===== src/rtl/playlist_ctrl.sv =====
// rtl/playlist_ctrl.sv - playlist sequencer for a song ROM / note player
//
// Purpose: drives song index, play enable and player reload strobe from
// one-cycle front-panel pulses and the player's song_done level.
// Supports N songs, next/prev, pause/resume and four playback modes.
//
// Ports:
//   clk          in   system clock, rising edge
//   reset        in   synchronous active-low reset
//   play_button  in   pulse: play / pause toggle
//   next         in   pulse: skip forward
//   prev         in   pulse: skip back
//   mode         in   00 stop-at-end, 01 loop-all, 10 repeat-one, 11 shuffle
//   song_done    in   level: current song finished
//   play         out  registered: player runs
//   song         out  registered current song index
//   reset_play   out  registered: player reloads song start
module playlist_ctrl #(
    parameter int         NUM_SONGS = 4,
    parameter int         SONG_W    = 2,
    parameter logic [7:0] LFSR_SEED = 8'hA5
) (
    input  logic              clk,
    input  logic              reset,
    input  logic              play_button,
    input  logic              next,
    input  logic              prev,
    input  logic [1:0]        mode,
    input  logic              song_done,
    output logic              play,
    output logic [SONG_W-1:0] song,
    output logic              reset_play
);

    localparam logic [1:0] S_IDLE  = 2'd0;
    localparam logic [1:0] S_LOAD  = 2'd1;
    localparam logic [1:0] S_PLAY  = 2'd2;
    localparam logic [1:0] S_PAUSE = 2'd3;

    localparam logic [1:0] M_STOP   = 2'b00;
    localparam logic [1:0] M_LOOP   = 2'b01;
    localparam logic [1:0] M_REPEAT = 2'b10;
    localparam logic [1:0] M_SHUF   = 2'b11;

    // Divisor guarded so a single-song build never divides by zero;
    // with one song every pick collapses to 0 anyway.
    localparam int            SHUF_DIV = (NUM_SONGS > 1) ? NUM_SONGS - 1 : 1;
    localparam logic [7:0]    DIV8     = 8'(SHUF_DIV);
    localparam logic [9:0]    NS10     = 10'(NUM_SONGS);
    localparam logic [SONG_W:0] LAST   = (SONG_W + 1)'(NUM_SONGS - 1);

    logic [1:0]        state_q, state_d;
    logic [SONG_W-1:0] song_q, song_d;
    logic              play_q, play_d;
    logic              reset_play_q, reset_play_d;
    logic [7:0]        lfsr_q, lfsr_d;

    logic [SONG_W:0]   song_ext;
    logic              at_last;
    logic [SONG_W-1:0] song_fwd;
    logic [SONG_W-1:0] song_back;
    logic [7:0]        lfsr_rem;
    logic [9:0]        shuf_sum;
    logic [SONG_W-1:0] song_shuf;
    logic [SONG_W-1:0] song_skip;

    // Fibonacci LFSR, taps 8,6,5,4; a nonzero seed never reaches zero.
    assign lfsr_d = {lfsr_q[6:0], lfsr_q[7] ^ lfsr_q[5] ^ lfsr_q[4] ^ lfsr_q[3]};

    assign song_ext  = {1'b0, song_q};
    assign at_last   = (song_ext == LAST);
    assign song_fwd  = at_last ? '0 : song_q + 1'b1;
    assign song_back = (song_q == '0) ? LAST[SONG_W-1:0] : song_q - 1'b1;

    // Offset of 1..NUM_SONGS-1 from the current song, so the pick can
    // never repeat the song that is playing.
    assign lfsr_rem  = lfsr_q % DIV8;
    assign shuf_sum  = 10'(song_q) + 10'd1 + 10'(lfsr_rem);
    assign song_shuf = SONG_W'(shuf_sum % NS10);

    assign song_skip = (mode == M_SHUF) ? song_shuf : song_fwd;

    always_comb begin
        state_d = state_q;
        song_d  = song_q;
        case (state_q)
            S_IDLE: begin
                if (next) begin
                    song_d  = song_skip;
                    state_d = S_LOAD;
                end else if (prev) begin
                    song_d  = song_back;
                    state_d = S_LOAD;
                end else if (play_button) begin
                    state_d = S_LOAD;
                end
            end
            S_LOAD: begin
                state_d = S_PLAY;
            end
            S_PLAY: begin
                if (song_done) begin
                    case (mode)
                        M_STOP: begin
                            if (at_last) begin
                                song_d  = '0;
                                state_d = S_IDLE;
                            end else begin
                                song_d  = song_fwd;
                                state_d = S_LOAD;
                            end
                        end
                        M_LOOP: begin
                            song_d  = song_fwd;
                            state_d = S_LOAD;
                        end
                        M_REPEAT: begin
                            state_d = S_LOAD;
                        end
                        default: begin
                            song_d  = song_shuf;
                            state_d = S_LOAD;
                        end
                    endcase
                end else if (next) begin
                    song_d  = song_skip;
                    state_d = S_LOAD;
                end else if (prev) begin
                    song_d  = song_back;
                    state_d = S_LOAD;
                end else if (play_button) begin
                    state_d = S_PAUSE;
                end
            end
            S_PAUSE: begin
                if (next) begin
                    song_d  = song_skip;
                    state_d = S_LOAD;
                end else if (prev) begin
                    song_d  = song_back;
                    state_d = S_LOAD;
                end else if (play_button) begin
                    state_d = S_PLAY;
                end
            end
            default: begin
                state_d = S_IDLE;
            end
        endcase
    end

    // Outputs are a registered decode of the next state so they line up
    // with state_q after the edge.
    assign play_d       = (state_d == S_PLAY);
    assign reset_play_d = (state_d == S_IDLE) || (state_d == S_LOAD);

    always_ff @(posedge clk) begin
        if (!reset) begin
            state_q      <= S_IDLE;
            song_q       <= '0;
            play_q       <= 1'b0;
            reset_play_q <= 1'b1;
            lfsr_q       <= LFSR_SEED;
        end else begin
            state_q      <= state_d;
            song_q       <= song_d;
            play_q       <= play_d;
            reset_play_q <= reset_play_d;
            lfsr_q       <= lfsr_d;
        end
    end

    assign play       = play_q;
    assign song       = song_q;
    assign reset_play = reset_play_q;

endmodule


===== config.mk =====
export PLATFORM = asap7
export DESIGN_NAME = playlist_ctrl
export DESIGN_NICKNAME = d
export VERILOG_FILES = /design/src/rtl/playlist_ctrl.sv
export SDC_FILE = /design/constraint.sdc
export NUM_CORES = 1
export LEC_CHECK = 0
export BUFFER_PORTS_ARGS = -buffer_cell BUFx2_ASAP7_75t_R
export CORE_MARGIN = 1
export CORE_UTILIZATION = 55
export CORNER = TC
export CTS_CLUSTER_SIZE = 30
export DETAILED_ROUTE_END_ITERATION = 10
export PLACE_DENSITY = 0.76
export REMOVE_ABC_BUFFERS = 1
export SLEW_MARGIN = 40
export SYNTH_ARGS = -nofsm -noshare
export SYNTH_HDL_FRONTEND = slang
export SYNTH_SLANG_ARGS = --single-unit

===== constraint.sdc =====
# times in ps, capacitances in fF
create_clock -name clk -period 445 [get_ports clk]
set_input_delay 44.5 -clock clk [delete_from_list [all_inputs] [get_ports clk]]
set_output_delay 44.5 -clock clk [all_outputs]
set_load 2 [all_outputs]

==> flow_summary.toml, run 1 <==
[place]
hpwl_um = 243
io_buffers = 11
place_congestion = 0.502
pre_cts_slack_ps = 58.2

[logic_synthesis]
yosys_warnings = 1
synthArstFlopShare = 0
yosys.area.top_type = "DFFHQNx1"
seq_area_frac_synth = 0.211
yosys_most_used_dff = "DFFHQNx1"
synth_area_leaders = "DFFHQNx1 21%, XNOR2x2 5.8%, OA21x2 5.3%"
synth-seq-cells = 14
synth_top_cell_area_share = 0.211
avgSynthCellArea_um2 = 0.119
yosysUniqueCellTypes = 39
syn_inst = 162
syn_area_um2 = 19.3

[sta]
drv_slew = 0
relSlewSlack = 0.675
period_share = 0.881
worst_pin_slew_ps = 104
finalClockSkew_ps = 2.59
finalSetupViolCount = 0
max_freq_mhz = 2550
timing.final.crit_period_ps = 392
rsz0062_at_grt = "no"
fin_ws_ps = 53.0
fin_setup_tns_ps = 0
hold_viol_final = 0

[detailed_routing]
drtAntennaViolNets = 0
dr.pass1.iters = 3
wire_per_inst_um = 1.45
drt-total-wl_um = 306
first_iter_violations = 64
m4_length_um = 32
vias = 1354
wl_m2_um = 126
wl_m3_um = 139
vias_per_cell = 6.42
drc = 0

[hold_path]
hold_class = "input port to register"

[cells_and_area]
insertedDiodeCount = 0
final_common_cell = "INVx1"
final_nets = 178
layout_common_cells = "19 x INVx1, 14 x BUFx2, 14 x DFFHQNx1, 11 x AND2x2, 10 x OA21x2"
drive_gt1_frac = 0.444
syn2layout_area_growth_pct = 6.50
fillers = 189

[clocking]
clock_sinks = 14
cts.repair.resized = 0
hold_buffers = 0
postCtsSetupBuffers = 0
insertion_delay_ps = 43
clock_path_buffers = 2
path_clk_slew_ps = 26
clock-root-buffer = "BUFx2"
cts_buffers = 3
cts_tree = "done"
htree_num_levels = 1

[critical_path]
critPathRequiredTime_ps = 485
slowest_delay_ps = 98
slowest_stage = "DFFHQNx1"
path_class = "register to register"
arrival_ps = 432
cp-start-kind = "register"
critPathMaxFanout = 10
crit_chain = "INVx6 -> OA211x2 -> OR3x1 -> OA21x2 -> NAND2x2 -> OA31x2 -> AND5x1 -> AO211x2 -> AOI22x1 -> OA211x2"
crit_path_end_kind = "register"
critPathMostFrequentCell = "OA211x2"

[floorplanning]
fp.coreArea_um2 = 33.4
initial_core_util = 0.578
ios = 12
dieHeight_um = 7.92
rows = 21
die_x_um = 7.92
fp.dieArea_um2 = 62.8

[outcome]
outcome = "complete, no violations"

[global_route]
grt_pass1_wl_um = 514
grt_pass1_vias = 1246
grt_max_degree = 13
grt_remaining_overflow = 0
grt.total_usage = 0.0644

[power_and_ir_drop]
power_density_nw_per_um2 = 6930
total_power_uw = 143
peakVddDrop_mv = 3.80
cellLeakagePower_uw = 0.0164

[run]
drv_cap = 0
-- state kept, by name, indices dropped and copies added, names as in the netlist --
name	flops
lfsr_q	8
play	1
reset_play	1
song	2
state_q	2
-- per-stage QoR --
stage / area [um^2] / cells / hold WS (ps) / util
3_5_place_dp: 20.2 / 207 / 65.5 / 0.606
4_1_cts: 20.6 / 211 / 24.5 / 0.616
2_1_floorplan: 18.2 / 154 / 39.2 / -
3_3_place_gp: 20.2 / 207 / 65.3 / 0.606
6_report: 20.6 / 211 / 24.4 / 0.616
5_1_grt: 20.6 / 211 / 23.4 / 0.616
-- power by group --
group          switching, uW  internal, uW
Clock                   12.4          11.0
Combinational           30.8          36.3
Sequential              9.65          42.4
Total                   52.8          89.7
-- logic make-up after synthesis --
group,share of synthesized area
xor gates and xnor gates,0.0921
AOI/OAI and AO/OA,0.273
DFF,0.211
and+or+nand+nor,0.287
buffers and inverters,0.136
-- cell type report --
type                       instances  area (um^2)  share of cell area
clock buffer                       4        0.335              0.0163
inverter                          27         1.52              0.0738
multi-input combinational        113         12.6               0.613
sequential                        14         4.08               0.199
tap                               42         1.22              0.0596
timing repair buffer              11        0.802              0.0390
-- synth_stat cells (all sizes together) (2+ instances only) --
| master | instances |
|---|---|
| OR3 | 8 |
| XOR2 | 4 |
| BUF | 8 |
| AOI21 | 2 |
| AND2 | 12 |
| AND5 | 2 |
| AOI22 | 3 |
| OR2 | 3 |
| AND3 | 8 |
| OA21 | 10 |
| XNOR2 | 7 |
| INV | 27 |
| OA211 | 8 |
| NAND2 | 9 |
| NOR2 | 5 |
| AOI211 | 3 |
| AO21 | 10 |
| DFFHQN | 14 |
| OR4 | 7 |
| AO22 | 4 |
| OAI21 | 2 |
| OR5 | 2 |
-- critical path: cells and delay by family, from the launching register on --
family / cells / cell delay [ps]
AO/OA/AOI/OAI: 6 / 179
flip-flops: 1 / 98
AND/OR/NAND/NOR: 3 / 89
buffers and inverters: 1 / 21
-- worst paths after layout --
| check | startpoint | end | slack (ps) | cells past startpoint |
|---|---|---|---|---|
| worst max-delay path | lfsr_q[2] | song[1] | 53 | 10 |
| worst min-delay path | reset | lfsr_q[7] | 24 | 2 |
| worst max register to register | lfsr_q[2] | song[1] | 53 | 10 |
| worst min register to register | lfsr_q[1] | lfsr_q[2] | 65 | 1 |
-- routing by layer --
| layer | part of all wire | GRT usage |
|---|---|---|
| M2 | 0.41 | 0.156 |
| M3 | 0.45 | 0.118 |
| M4 | 0.10 | 0.0220 |
| M5 | 0.026 | 0.0200 |
| M6 | 0 | 0 |
| M7 | 0 | 0 |
Note: power is estimated with default switching activity, not from simulation.
==> run 2, diff against run 1 <==
- PLACE_DENSITY: 0.76 -> 0.75
==> run 2 against run 1 <==
  * Clock power about the same
  * Critical path depth unchanged
  * Highest routed layer unchanged
  * Sequential share of layout area unchanged
  * Sequential power about the same
  * Global-route usage up 0.84 points
  * Maximum frequency down 0.96%
  * Non-clock buffer count unchanged
  * Worst setup slack worse by 3.8 ps
  * Clock skew up 0.64 ps
==> flow_summary.toml, run 2 (same netlist as run 1, synthesis figures left out) <==
[run]
drv_cap = 0

[place]
io_buffers = 11
hpwl_um = 268
place_congestion = 0.518
place_area_um2 = 20.2
placed_cells = 207

[detailed_routing]
wl_m3_um = 158
wire_per_inst_um = 1.58
dr.pass1.iters = 2
drc = 0
drtAntennaViolNets = 0
wl_m2_um = 128
vias = 1443
m4_length_um = 34
highest_layer = "M5"
vias_per_cell = 6.84
first_iter_violations = 54
drt-total-wl_um = 333

[cells_and_area]
multiInputGateArea_um2 = 12.6
syn2layout_area_growth_pct = 6.50
largest_reg_flops = 8
seqCellArea_um2 = 4.08
stdcell_count = 211
top_register = "lfsr_q"
final_area_um2 = 20.6
final_common_cell = "INVx1"
insertedDiodeCount = 0
drive_gt1_frac = 0.444
final_nets = 178
layout_common_cells = "19 x INVx1, 14 x BUFx2, 14 x DFFHQNx1, 11 x AND2x2, 10 x OA21x2"
fillers = 185

[critical_path]
cp_top_family = "compound AO/OA/AOI/OAI gates"
r2r_start = "lfsr_q[2]"
slowest_delay_ps = 99
path_buf_inv = 1
cp-start-kind = "register"
slowest_stage = "DFFHQNx1"
path_class = "register to register"
critPathRequiredTime_ps = 485
arrival_ps = 436
critPathMaxFanout = 10
critPathMostFrequentCell = "OA211x2"
crit_path_end_kind = "register"
crit_chain = "INVx6 -> OA211x2 -> OR3x1 -> OA21x2 -> NAND2x2 -> OA31x2 -> AND5x1 -> AO211x2 -> AOI22x1 -> OA211x2"
crit_start = "lfsr_q[2]"

[power_and_ir_drop]
power_density_nw_per_um2 = 6960
cellLeakagePower_uw = 0.0164
peakVddDrop_mv = 3.26
total_power_uw = 143

[sta]
relSlewSlack = 0.663
finalClockSkew_ps = 3.23
rsz0062_at_grt = "no"
max_freq_mhz = 2530
worst_pin_slew_ps = 108
period_share = 0.889
finalSetupViolCount = 0
hold_viol_final = 0
drv_slew = 0
hold_slack_ps = 24.4
fin_setup_tns_ps = 0
timing.final.crit_period_ps = 396

[floorplanning]
dieHeight_um = 7.92
rows = 21
die_x_um = 7.92
ios = 12
fp.dieArea_um2 = 62.8
fp.coreArea_um2 = 33.4
initial_core_util = 0.578

[clocking]
insertion_delay_ps = 43
htree_num_levels = 1
cts_buffers = 3
path_clk_slew_ps = 26
postCtsSetupBuffers = 0
clock_sinks = 14
clock-root-buffer = "BUFx2"
hold_buffers = 0
clock_path_buffers = 2
cts_tree = "done"
cts.repair.resized = 0

[global_route]
grt.total_usage = 0.0728
grt_pass1_vias = 1348
grt_max_degree = 13
grt_remaining_overflow = 0
grt_pass1_wl_um = 575

[outcome]
outcome = "complete, no violations"

[hold_path]
min-delay-start = "reset"
hold_class = "input port to register"
-- run 2: cell counts in the layout (fill, tap and decap cells not counted) --
Identical to the previous run, type by type.
-- run 2: through the flow --
stage               setup WS, ps   util
floorplan                   72.2      -
global route                42.6  0.616
CTS                         52.5  0.616
finish                      49.2  0.616
global placement            59.4  0.606
detailed placement          56.7  0.606
-- run 2: where the power goes --
group / leakage (uW) / switching, uW / internal [uW]
Clock: 0.000341 / 12.2 / 11.0
Sequential: 0.00317 / 9.88 / 42.4
Combinational: 0.0129 / 31.3 / 36.3
-- run 2: routing by layer --
layer,vias up,global-route usage
M2,765,0.174
M5,0,0.0257
M1,571,-
M3,95,0.136
M4,12,0.0200
M7,-,0
M6,0,0
-- run 2: layout make-up --
class / count / area share
multi-input combinational: 113 / 0.613
sequential: 14 / 0.199
inverter: 27 / 0.0738
tap: 42 / 0.0596
timing repair buffer: 11 / 0.0390
clock buffer: 4 / 0.0163
-- run 2: worst paths after layout --
kind | slack (ps) | to | cells after the start
setup / recovery | 49 | song[1] | 10
hold / removal | 24 | lfsr_q[0] | 2
setup reg to reg | 49 | song[1] | 10
hold reg to reg | 66 | lfsr_q[2] | 1
==> run 3, diff against run 2 <==
- ABC_AREA: not set -> 1
==> run 3 against run 2 <==
  * Synthesized cell count increased by 7.4%
  * Non-clock buffer count increased by 14
  * Combinational power increased by 22%
  * Wire length decreased by 8.4%
  * Area after synthesis increased by 4.0%
  * Sequential share of layout area decreased by 1.9 points
  * Core utilization increased by 2.4 points
  * Global-route usage decreased by 1.4 points
  * Clock skew decreased by 0.17 ps
  * Critical path depth increased by 8
  * Largest cell class unchanged
==> flow_summary.toml, run 3 <==
[cells_and_area]
syn2layout_area_growth_pct = 13.5
final_common_cell = "OAI21x1"
top_register = "lfsr_q"
largest_reg_flops = 8
layout_common_cells = "25 x OAI21x1, 23 x AOI21x1, 22 x INVx1, 16 x NAND2x1, 15 x NOR2x1"
fillers = 203
drive_gt1_frac = 0.311
insertedDiodeCount = 0
final_util = 0.640
stdcell_count = 237
final_nets = 202

[clocking]
htree_num_levels = 1
clock_sinks = 14
cts_buffers = 3
clock-root-buffer = "BUFx2"
clock_path_buffers = 2
insertion_delay_ps = 42
path_clk_slew_ps = 25
cts_tree = "done"

[sta]
worst_pin_slew_ps = 82.3
period_share = 0.961
fin_ws_ps = 17.6
fin_setup_tns_ps = 0
drv_slew = 0
hold_viol_final = 0
hold_slack_ps = 16.2
timing.final.crit_period_ps = 427
finalClockSkew_ps = 3.06
max_freq_mhz = 2340
relSlewSlack = 0.743
finalSetupViolCount = 0

[critical_path]
critPathMostFrequentCell = "AOI21x1"
cp.depth = 18
path_class = "register to register"
critPathMaxFanout = 5
crit_chain = "BUFx3 -> NOR2x2 -> INVx1 -> AOI21x1 -> OAI21x1 -> NAND3x1 -> INVx2 -> NOR2x2 -> NAND2x2 -> NAND2x2 -> NOR2x1 -> OAI21x1 -> BUFx3 -> AOI21x1 -> OAI21x1 -> AOI21x1 -> NAND2x1 -> AOI21x1"
crit_path_end_kind = "register"
path_buf_inv = 4
cp-start-kind = "register"
slowest_delay_ps = 77
arrival_ps = 464
critPathRequiredTime_ps = 481
r2r_cells = 18
cp_top_family = "simple AND/OR/NAND/NOR gates"
slowest_stage = "DFFHQNx2"

[logic_synthesis]
yosys.cell_count.top_type = "OAI21x1"
ys_top_cells_by_count = "25 x OAI21x1, 23 x AOI21x1, 22 x INVx1"
yosys.area.top_type = "DFFHQNx1"
synth_top_cell_area_share = 0.203
seq_area_frac_synth = 0.203
synth_area_leaders = "DFFHQNx1 20%, OAI21x1 15%, AOI21x1 13%"
yosys_warnings = 1
syn_area_um2 = 20.1
syn_inst = 174
synthArstFlopShare = 0
avgSynthCellArea_um2 = 0.115
yosysUniqueCellTypes = 26
synth-seq-cells = 14
yosys_most_used_dff = "DFFHQNx1"

[run]
drv_cap = 0

[detailed_routing]
wire_per_inst_um = 1.29
drtAntennaViolNets = 0
vias_per_cell = 5.95
first_iter_violations = 3
vias = 1411
dr.pass1.iters = 2
drt-total-wl_um = 305
drc = 0

[power_and_ir_drop]
p_int_uw = 84.7
peakVddDrop_mv = 1.74
p_seq_frac = 0.311
p_sw_frac = 0.444
power.net_switching_uw = 67.7
pwr-share-comb = 0.539
pwr-share-clk = 0.150
power_density_nw_per_um2 = 6690
cellLeakagePower_uw = 0.0171

[place]
pre_cts_slack_ps = 3.94
io_buffers = 11
placed_cells = 225
place_congestion = 0.521
hpwl_um = 256

[floorplanning]
ios = 12
dieHeight_um = 8.04
die_x_um = 8.04
fp.dieArea_um2 = 64.7
initial_core_util = 0.564
rows = 22
fp.coreArea_um2 = 35.6

[global_route]
grt_util_m3 = 0.124
grt_use_m2 = 0.127
grt.busiest_layer = "M2"
grt_remaining_overflow = 0
m4_usage = 0.0164
grt_max_degree = 9
grt.total_usage = 0.0585
grt_pass1_wl_um = 518
grt_pass1_vias = 1331

[hold_path]
hold_depth = 2
hold_class = "input port to register"

[outcome]
outcome = "complete, no violations"
## run 3: changes by cell type after synthesis, moves of 7 or more
cell	change
OAI21x1	+23
AOI21x1	+21
NOR2x1	+10
NAND2x1	+8
NAND3x1	+7
OA21x2	-7
## run 3: cells by family (layout without fill, tap and decap cells)
group,after synthesis,after routing,synth area share
AOI/OAI and AO/OA,58,58,0.330
xor gates and xnor gates,4,4,0.0320
buffers and inverters,40,59,0.121
DFF,14,14,0.203
and+or+nand+nor,58,58,0.313
## run 3: final timing paths
kind                            startpoint   endpoint  slack, ps
worst max register to register   lfsr_q[6]    song[1]         18
worst min register to register   lfsr_q[2]  lfsr_q[3]         72
worst max-delay path             lfsr_q[6]    song[1]         18
worst min-delay path                 reset  lfsr_q[7]         16
## run 3: final cells by class
class / instances / area [um^2] / share of cell area
Multi-Input combinational cell: 120 / 13.6 / 0.595
Sequential cell: 14 / 4.10 / 0.180
Timing Repair Buffer: 25 / 2.08 / 0.0915
Inverter: 30 / 1.43 / 0.0627
Tap cell: 44 / 1.28 / 0.0563
Clock buffer: 4 / 0.335 / 0.0147
## run 3: timing repair
action,in CTS,in global routing
hold buffers,0,0
setup buffers,0,8
endpoints found under the setup margin,0,2
resized for setup,0,1
## run 3: metrics by stage
step / total power, uW / area [um^2]
2_1_floorplan: 117 / 19.1
3_3_place_gp: 127 / 21.7
3_5_place_dp: 128 / 21.7
4_1_cts: 150 / 22.1
5_1_grt: 158 / 22.8
6_report: 152 / 22.8
## run 3: power by group through the flow
stage          combinational, uW  sequential, uW  clock (uW)
2_1_floorplan               66.8            50.3           0
3_3_place_gp                77.6            48.9           0
3_5_place_dp                78.9            49.0           0
4_1_cts                     79.1            47.6        23.0
5_1_grt                     86.4            47.7        24.1
6_report                    82.2            47.4        22.8
## run 3: layer usage
layer / wire (um) / share of wire / up-vias
M7: 0 / 0 / -
M1: - / - / 598
M4: 13 / 0.043 / 11
M6: 0 / 0 / 0
M5: 6 / 0.020 / 0
M2: 122 / 0.40 / 768
M3: 162 / 0.53 / 34
## run 3: worst reg2reg max path, delay by kind of cell, from the launching register on
kind	cells	stage delay [ps]
buffers and inverters	4	88
AND/OR/NAND/NOR	7	137
flip-flops	1	77
AO/OA/AOI/OAI	7	118
